--- config.mk ---
export PLATFORM = asap7
export DESIGN_NAME = mult_arbiter
export DESIGN_NICKNAME = d
export VERILOG_FILES = /design/src/rtl/mult_arbiter.sv
export SDC_FILE = /design/constraint.sdc
export NUM_CORES = 1
export LEC_CHECK = 0
export BUFFER_PORTS_ARGS = -buffer_cell BUFx2_ASAP7_75t_R
export CORE_UTILIZATION = 40
export CORNER = BC
export DETAILED_ROUTE_END_ITERATION = 8
export PLACE_DENSITY_LB_ADDON = 0.15
export RECOVER_POWER = 100
export SYNTH_ARGS = -nofsm -noshare
export SYNTH_HDL_FRONTEND = slang
export SYNTH_SLANG_ARGS = --single-unit
--- constraint.sdc ---
# times in ps, capacitances in fF
create_clock -name Clk -period 190 [get_ports Clk]
set_clock_uncertainty 20 [all_clocks]
set_input_delay 0 -clock Clk [delete_from_list [all_inputs] [get_ports Clk]]
set_output_delay 0 -clock Clk [all_outputs]
set_load 2 [all_outputs]
--- src/rtl/mult_arbiter.sv ---
// mult_arbiter: shares one shift-add multiplier between two requesters.
// Requests are granted round-robin, the multiplier gets a single start pulse, and a watchdog aborts a hung multiply.
//
// state | meaning
// IDLE  | no transaction; grant when the multiplier is idle and a request is present
// START | operands latched, mul_St high for this single cycle
// BUSY  | waiting for mul_Done while the watchdog counts towards TMO
module mult_arbiter #(
    parameter int WIDTH = 4,
    parameter int TMO   = 32
) (
    input  logic                 Clk,
    input  logic                 rst,
    input  logic                 req0,
    input  logic                 req1,
    input  logic [WIDTH-1:0]     a0,
    input  logic [WIDTH-1:0]     b0,
    input  logic [WIDTH-1:0]     a1,
    input  logic [WIDTH-1:0]     b1,
    output logic                 gnt0,
    output logic                 gnt1,
    output logic                 vld0,
    output logic                 vld1,
    output logic                 err0,
    output logic                 err1,
    output logic [2*WIDTH-1:0]   res0,
    output logic [2*WIDTH-1:0]   res1,
    output logic                 busy,
    output logic                 mul_St,
    output logic [WIDTH-1:0]     mul_A,
    output logic [WIDTH-1:0]     mul_B,
    input  logic                 mul_Idle,
    input  logic                 mul_Done,
    input  logic [2*WIDTH-1:0]   mul_P
);

    localparam int WDW = $clog2(TMO + 1);

    typedef enum logic [1:0] {
        IDLE  = 2'd0,
        START = 2'd1,
        BUSY  = 2'd2
    } state_t;

    state_t           state;
    logic             owner;
    logic             prio;
    logic [WIDTH-1:0] op_a;
    logic [WIDTH-1:0] op_b;
    logic [WDW-1:0]   wd;
    logic             winner;

    // A lone requester wins outright; on a tie the favoured requester wins.
    assign winner = (req0 && req1) ? prio : req1;

    assign mul_A = op_a;
    assign mul_B = op_b;

    always_ff @(posedge Clk or posedge rst) begin
        if (rst) begin
            state  <= IDLE;
            owner  <= 1'b0;
            prio   <= 1'b0;
            op_a   <= '0;
            op_b   <= '0;
            wd     <= '0;
            res0   <= '0;
            res1   <= '0;
            gnt0   <= 1'b0;
            gnt1   <= 1'b0;
            vld0   <= 1'b0;
            vld1   <= 1'b0;
            err0   <= 1'b0;
            err1   <= 1'b0;
            mul_St <= 1'b0;
            busy   <= 1'b0;
        end else begin
            gnt0   <= 1'b0;
            gnt1   <= 1'b0;
            vld0   <= 1'b0;
            vld1   <= 1'b0;
            err0   <= 1'b0;
            err1   <= 1'b0;
            mul_St <= 1'b0;
            case (state)
                IDLE: begin
                    if (mul_Idle && (req0 || req1)) begin
                        op_a   <= winner ? a1 : a0;
                        op_b   <= winner ? b1 : b0;
                        owner  <= winner;
                        gnt0   <= !winner;
                        gnt1   <= winner;
                        prio   <= !winner;
                        mul_St <= 1'b1;
                        busy   <= 1'b1;
                        state  <= START;
                    end
                end
                START: begin
                    wd    <= '0;
                    state <= BUSY;
                end
                BUSY: begin
                    // Done takes precedence over a watchdog expiry on the same edge.
                    if (mul_Done) begin
                        if (owner) begin
                            res1 <= mul_P;
                            vld1 <= 1'b1;
                        end else begin
                            res0 <= mul_P;
                            vld0 <= 1'b1;
                        end
                        busy  <= 1'b0;
                        state <= IDLE;
                    end else if (wd == WDW'(TMO - 1)) begin
                        err0  <= !owner;
                        err1  <= owner;
                        busy  <= 1'b0;
                        state <= IDLE;
                    end else begin
                        wd <= wd + 1'b1;
                    end
                end
                default: begin
                    busy  <= 1'b0;
                    state <= IDLE;
                end
            endcase
        end
    end

endmodule

-- Yosys cells after proc, flatten, opt, wreduce, memory -nomap -nowiden
Cells that the tools add are included.
- add/subtract/negate cells: 1
- equal/unequal tests: 7
- muxes and demuxes: 32
- bitwise logic cells: 2
- reductions and logical operators: 13
- operators by type and width (cell ; number):
    1-bit 2-to-1 mux ; 22
    6-bit 2-to-1 mux ; 2
    6-bit one-hot mux with 2 select lines ; 1
    3-bit AND reduction ; 4
    4-bit 2-to-1 mux ; 2
    6-bit by 1-bit adder with 6-bit output, second input constant ; 1
    6-bit by 5-bit equality test with 1-bit output, second input constant ; 1
    2-bit 2-to-1 mux ; 3
    2-bit != test, second input constant ; 3
    2-bit one-hot mux with 3 select lines ; 1
    2-bit AND reduction ; 2
    3-bit != test, second input constant ; 1
    1-bit one-hot mux with 3 select lines ; 1
    2-bit by 1-bit equality test with 1-bit output, second input constant ; 1
    2-bit equality test, second input constant ; 1
    1-bit logical AND ; 2
    1-bit logical NOT ; 2
    2-bit logical NOT ; 1
    1-bit NOT ; 2
    2-bit nonzero test ; 1
    1-bit logical OR ; 1
- bits in registers: 42
- output and inout port bits: 32
- word-level logic and storage cells: 71

-- Longest topological paths before layout
Gate-level depths: netlist of the first run.
- depth after elaboration: 5
- mapped depth: 6
- mapped depth without buffers: 4

-- Least setup slack after synthesis of the first run
Ideal clock, no wire load.
- path type: reg-to-reg
- from: reg wd[2]
- to: reg wd[0]
- setup time: 14.9 ps
- arrival time: 152.3 ps
- required time: 155.1 ps
- setup slack: 2.8 ps
- cell stages (with the launch flop): 6
- buffers on the path: 1
- path through: DFFASRHQNx1 > BUFx6f > OR5x1 > NOR2x2 > OR4x2 > AND4x2
- word-level cells in the longest chain between the ends: 3
- RTL lines (item ; RTL line ; RTL):
    start, declared ; 50 ; logic [WDW-1:0] wd;
    start signal, assigned ; 121 ; wd <= wd + 1'b1;
    6-bit by 5-bit equality test with 1-bit output ; 115 ; end else if (wd == WDW'(TMO - 1)) begin
    2-bit != test (no line) ; -- ;
    3-bit AND reduction (no line) ; -- ;
No other way between the ends.
A chain may end at the register's enable or synchronous reset.

-- Worst setup path after layout of the first run
- from: reg state[1]
- to: reg op_a[0] (netlist: mul_A[0])
- word-level cells in the longest chain between the ends: 2
- RTL lines (item ; RTL line ; RTL):
    start, declared ; 45 ; state_t state;
    start signal, assigned ; 61 ; state <= IDLE;
    start signal, assigned ; 96 ; state <= START;
    start signal, assigned ; 101 ; state <= BUSY;
    2-bit logical NOT ; 85 ; case (state)
    2-bit AND reduction (no line) ; -- ;
    end signal, assigned ; 88 ; op_a <= winner ? a1 : a0;
    end, declared ; 48 ; logic [WIDTH-1:0] op_a;
No other way between the ends.

==> results of run 1 <==
==> final cells by class <==
class / instances / area (um2)
Fill cell: 353 / 21.37
Sequential cell: 42 / 15.92
Timing Repair Buffer: 201 / 14.77
Multi-Input combinational cell: 89 / 9.083
Inverter: 46 / 2.012
Tie cell: 42 / 1.837
Tap cell: 60 / 1.750
Clock buffer: 6 / 0.5395
Clock inverter: 1 / 0.07290
==> worst reg2reg max path: stages, from the launching register on <==
cell         delay, ps
DFFASRHQNx1         62
AND3x1              30
OA21x2              34
NOR2x1              13
AO221x1             24
==> cells in the final DEF, fill, tap and decap left out, types with 3 or more instances in the layout <==
cell,n
AND3x1,5
AO221x1,8
AO32x1,4
BUFx2,198
BUFx3,8
DFFASRHQNx1,42
INVx1,46
NAND2x1,4
NOR2x1,14
OA21x2,18
OR2x2,18
OR4x2,3
TIEHIx1,42
==> worst max path at each step <==
| stage | start | to | slack (ps) | depth (start not counted) |
|---|---|---|---|---|
| after global routing | state[1]$_DFFE_PP0P_ | mul_A[0]$_DFFE_PP0P_ | 0.3 | 4 |
| after detailed placement | state[1]$_DFFE_PP0P_ | mul_A[2]$_DFFE_PP0P_ | 6 | 3 |
| after CTS | state[1]$_DFFE_PP0P_ | mul_B[0]$_DFFE_PP0P_ | 1 | 3 |
| after global placement | state[1]$_DFFE_PP0P_ | mul_B[2]$_DFFE_PP0P_ | 6 | 3 |
| after floorplan | wd[2]$_DFFE_PP0P_ | wd[0]$_DFFE_PP0P_ | 3 | 5 |
| final | state[1]$_DFFE_PP0P_ | mul_A[0]$_DFFE_PP0P_ | 3 | 4 |
==> power breakdown <==
part | total (mW) | internal [mW] | switching, mW
Sequential | 0.537 | 0.470 | 0.0666
Clock | 0.167 | 0.0624 | 0.105
Combinational | 0.589 | 0.313 | 0.276
Total | 1.29 | 0.846 | 0.447
==> Yosys cell counts (all sizes together) <==
cell       number  share of area [%]
OR5             2               0.84
OA211           2               0.84
BUF             7                2.7
DFFASRHQN      42                 57
AND3            6                1.9
AO32            4                1.7
AND4            1               0.42
NAND2           4                1.3
TIEHI           1               0.16
AO21            1               0.31
AND2            1               0.31
OAI21           2               0.84
OA21           18                6.6
OR2            18                5.6
OR4             5                2.0
OA22            1               0.52
AO221           8                4.2
INV            46                7.3
OR3             1               0.31
NOR2           15                5.1
==> layer usage <==
metal | track usage [%] | part of all wire [%] | wire, um
M7 | 0 | 0 | 0
M6 | 0 | 0 | 0
M5 | 2.553 | 3.7 | 26
M4 | 3.421 | 9.1 | 64
M3 | 15.89 | 54 | 377
M2 | 15.17 | 33 | 234
==> sequential cells by signal, indices dropped and copies added, names as in the netlist <==
name,cells
mul_St,1
vld1,1
res1,8
mul_B,4
busy,1
res0,8
prio,1
gnt1,1
err1,1
gnt0,1
state,2
mul_A,4
wd,6
err0,1
vld0,1
owner,1
==> kinds of logic after synthesis <==
family                 Yosys count  share of synthesized area [%]
other                            1                         0.1569
buffers and inverters           53                          9.990
AO/OA/AOI/OAI                   36                          14.96
AND/OR/NAND/NOR                 53                          17.78
flip-flops                      42                          57.11
==> what timing repair did <==
| item | CTS | global route |
|---|---|---|
| setup buffers | 0 | 1 |
| endpoints found under the setup margin | 0 | 16 |
| resized for setup | 0 | 1 |
| endpoints found under the hold margin | 84 | 9 |
| hold buffers | 101 | 30 |
==> through the flow <==
step	utilization, %	area, um2	hold WS [ps]	power, mW	instances
2_1_floorplan	-	29.67	-15.56	0.8946	226
3_3_place_gp	53.18	35.82	-3.202	1.057	348
3_5_place_dp	53.18	35.82	-2.528	1.060	348
4_1_cts	65.02	43.80	-24.94	1.273	456
5_1_grt	68.27	45.99	0.5597	1.335	487
6_report	68.27	45.99	1.724	1.293	487
==> results_dict.tcl, run 1 <==
set metrics [dict create \
    status "finished, final reports clean" \
    path_delay_family "flip-flops" \
    holdPathStages 6 \
    globalplace.congestion 0.5082 \
    diodes 0 \
    h-tree-depth 2 \
    pre_cts_ws_ps 5.891 \
    portBuffers 61 \
    synth_area_um2 27.88 \
    vias 2578 \
    yosysWarningCount 1 \
    path_max_fanout 10 \
    cp-end-kind "register" \
    crit_path_max_incr_delay_ps 62 \
    ys_ff_latch 42 \
    startpoint_type "register" \
    critPathKind "reg -> reg" \
    drt_wl_total_um 702 \
    max_cap_violations 0 \
    max-vdd-ir-drop_mv 6.787 \
    tightest_slew_ps 142.4 \
    ys_types 25 \
    path_clk_slew_ps 27 \
    syn_avg_cell_area_um2 0.1507 \
    root_buffer "BUFx2" \
    first_global_vias 2466 \
    layout.nets 457 \
    areaGrowthSynthToFinish_pct 64.96 \
    timing.rr.end "mul_A[0]$_DFFE_PP0P_" \
    fp.dieW_um 10.35 \
    arrival_ps 202 \
    crit_buf_inv 0 \
    drive_above_1_share_pct 59.48 \
    final.period_utilization_pct 98.18 \
    critPathRequiredTime_ps 206 \
    wl_per_cell_um 1.441 \
    drc 0 \
    clk_latency_ps 39 \
    cts-buffers-inserted 5 \
    slew_headroom_pct 55.49 \
    vias_per_cell 5.294 \
    dieArea_um2 107.1 \
    r2r_setup_slack_ps 3 \
    globalRouteTotalUtil_pct 7.579 \
    setup_slack_ps 3.465 \
    core.rowCount 30 \
    grt_pass1_wl_um 1060 \
    initial_utilization_pct 41.39 \
    rsz0062_at_grt "false" \
    worst_path_max_delay_cell "DFFASRHQNx1" \
    finalSetupTns_ps 0 \
    slew_viol_final 0 \
    cts_buffer_depth 2 \
    p_leak_nw 22.54 \
    power_density_nw_per_um2 28110 \
    grt_max_degree 43 \
    die_y_um 10.35 \
    drtAntennaViolNets 0 \
    timing.rr.start "state[1]$_DFFE_PP0P_" \
    ios 62 \
    clkSinkCount 42 \
    overflow 0 \
    min_period_ps 186.5 \
    hold_start "mul_P[7]" \
    fmax_mhz 5361 \
    finalHoldViolCount 0 \
    dpl.hpwl_um 398 \
    path_cells "AND3x1 > OA21x2 > NOR2x1 > AO221x1" \
    drt_iter0_drc 61 \
    core-area_um2 67.36 \
    r2r_cells 4 \
    hold_path.class "in -> reg" \
    synth.yosys.seq_area_share_pct 57.11 \
    syn_inst 185 \
    cts_tree "done" \
    dr.pass1.iters 4 \
    setup_viol 0 \
    whs_endpoint "res1[7]$_DFFE_PP0P_" \
]
Power figures use the tool's default switching activity.
==> inputs of run 2 (changes only) <==
Settings changed: BUFFER_PORTS_ARGS -buffer_cell BUFx2_ASAP7_75t_R to default, DONT_BUFFER_PORTS from default to 1.
==> run 2 against run 1 <==
Compared with the run above: worst hold slack got worse by 1.3 ps; fmax fell by 0.30%; via count fell by 2.7%; routed wire length rose by 3.1%; global-route usage fell by 0.37 points; die area did not move; combinational power fell by 18%; clock power barely moved; critical path depth did not move; setup slack got worse by 0.55 ps; critical endpoint unchanged; largest cell class unchanged.
==> results_dict.tcl, run 2 (synthesized netlist as in run 1, its figures left out) <==
set metrics [dict create \
    status "finished, final reports clean" \
    dieArea_um2 107.1 \
    clkSinkCount 42 \
    path_delay_family "flip-flops" \
    path_cells "AND3x2 > AND3x1 > BUFx2 > AO221x1" \
    r2r_setup_slack_ps 3 \
    crit_buf_inv 1 \
    hold_path.class "in -> async" \
    die_y_um 10.35 \
    path_clk_slew_ps 28 \
    finalHoldViolCount 0 \
    arrival_ps 193 \
    dpl.hpwl_um 380.5 \
    path_max_fanout 10 \
    cts_buffer_depth 2 \
    final_cells 460 \
    final_common_cell "BUFx2" \
    drt_iter0_drc 60 \
    fillers 299 \
    startpoint_type "register" \
    multi_input_area_um2 9.142 \
    cts-buffers-inserted 5 \
    core-area_um2 67.36 \
    globalRouteTotalUtil_pct 7.209 \
    first_global_vias 2116 \
    slew_headroom_pct 57.44 \
    ios 62 \
    h-tree-depth 2 \
    grtUsagem4_pct 2.975 \
    areaGrowthSynthToFinish_pct 58.11 \
    dp_cells 289 \
    wl_per_cell_um 1.574 \
    cts_tree "done" \
    post-cts-setup-buffer-count 0 \
    core.rowCount 30 \
    grtUsagem3_pct 15.17 \
    max_cap_violations 0 \
    min_period_ps 187.1 \
    timing.rr.end "mul_A[0]$_DFFE_PP0P_" \
    grt_pass1_wl_um 991 \
    vias_per_cell 5.452 \
    max-vdd-ir-drop_mv 6.489 \
    worst_path_max_delay_cell "DFFASRHQNx1" \
    drive_above_1_share_pct 57.00 \
    finalSetupTns_ps 0 \
    crit_path_max_incr_delay_ps 57 \
    power_density_nw_per_um2 26910 \
    holdWs_ps 0.3772 \
    p_leak_nw 21.24 \
    ff_latch_area_um2 15.92 \
    diodes 0 \
    swShare_pct 35.72 \
    power_switching_mw 0.4237 \
    m2_usage_pct 14.78 \
    initial_utilization_pct 41.39 \
    timing.rr.start "state[1]$_DFFE_PP0P_" \
    p_seq_share_pct 45.2 \
    critPathKind "reg -> reg" \
    globalplace.congestion 0.5314 \
    vias 2508 \
    portBuffers 0 \
    final_area_um2 44.08 \
    final.period_utilization_pct 98.47 \
    p_comb_share_pct 40.8 \
    critPathRequiredTime_ps 196 \
    dr.pass1.iters 4 \
    reg_top3 "res0 x8, res1 x8, wd x6" \
    tightest_slew_ps 136.2 \
    dpl_cell_area_um2 31.55 \
    grt_max_degree 43 \
    overflow 0 \
    p_int_mw 0.7623 \
    slew_viol_final 0 \
    root_buffer "BUFx2" \
    clk_latency_ps 39 \
    fmax_mhz 5345 \
    drt_wl_total_um 724 \
    layout.nets 430 \
    fp.dieW_um 10.35 \
    r2r_cells 4 \
    most-common-layout-cells "BUFx2 (171), INVx1 (46), DFFASRHQNx1 (42), TIEHIx1 (42)" \
    cp-end-kind "register" \
    drc 0 \
    drtAntennaViolNets 0 \
    power.share.clock_pct 14.1 \
    setup_viol 0 \
    top_usage_layer "M3" \
]
-- run 2: worst max-delay path by stage --
stage | from | endpoint | slack, ps | depth (start not counted)
after floorplan | wd[2]$_DFFE_PP0P_ | wd[0]$_DFFE_PP0P_ | 3 | 5
after detailed placement | wd[4]$_DFFE_PP0P_ | wd[2]$_DFFE_PP0P_ | 10 | 5
after global placement | state[1]$_DFFE_PP0P_ | mul_B[1]$_DFFE_PP0P_ | 10 | 3
final | state[1]$_DFFE_PP0P_ | mul_A[0]$_DFFE_PP0P_ | 3 | 4
after CTS | state[1]$_DFFE_PP0P_ | mul_B[0]$_DFFE_PP0P_ | 3 | 4
after global routing | state[1]$_DFFE_PP0P_ | mul_A[0]$_DFFE_PP0P_ | -2 | 4
-- run 2: final cells by class --
cell class	instances	share of cell area, %
clock buffer	6	1.224
clock inverter	1	0.1654
inverter	46	4.565
multi-input combinational	89	20.74
sequential	42	36.12
tap	60	3.970
tie	42	4.168
timing repair buffer	174	29.04
-- run 2: metrics by stage --
stage               total power [mW]  utilization [%]  setup slack, ps
finish                         1.186            65.43            2.912
global route                   1.224            65.43           -1.611
CTS                            1.156            58.79            2.899
detailed placement            0.9390            46.84            9.772
global placement              0.9376            46.84            10.47
floorplan                     0.8946                -            2.776
-- run 2: metal layers --
layer	wire length (um)	share of wire (%)
M7	0	0
M6	0	0
M5	25	3.5
M4	77	11
M3	375	52
M2	246	34
-- run 2: power groups by stage --
| stage | combinational [mW] | clock, mW | sequential (mW) |
|---|---|---|---|
| floorplan | 0.357 | 0 | 0.538 |
| global placement | 0.395 | 0 | 0.542 |
| detailed placement | 0.397 | 0 | 0.542 |
| CTS | 0.453 | 0.170 | 0.533 |
| global route | 0.506 | 0.176 | 0.542 |
| finish | 0.483 | 0.167 | 0.536 |
-- run 2: worst min-delay path, stage by stage --
cell and delay (ps):
BUFx2 11, INVx1 5, BUFx2 11, BUFx2 11, BUFx2 54
-- run 2: what timing repair did --
item                       in CTS  in global routing
hold endpoints to repair       84                  9
resized for setup               0                  2
hold buffers                  102                 63
setup endpoints to repair       0                 10
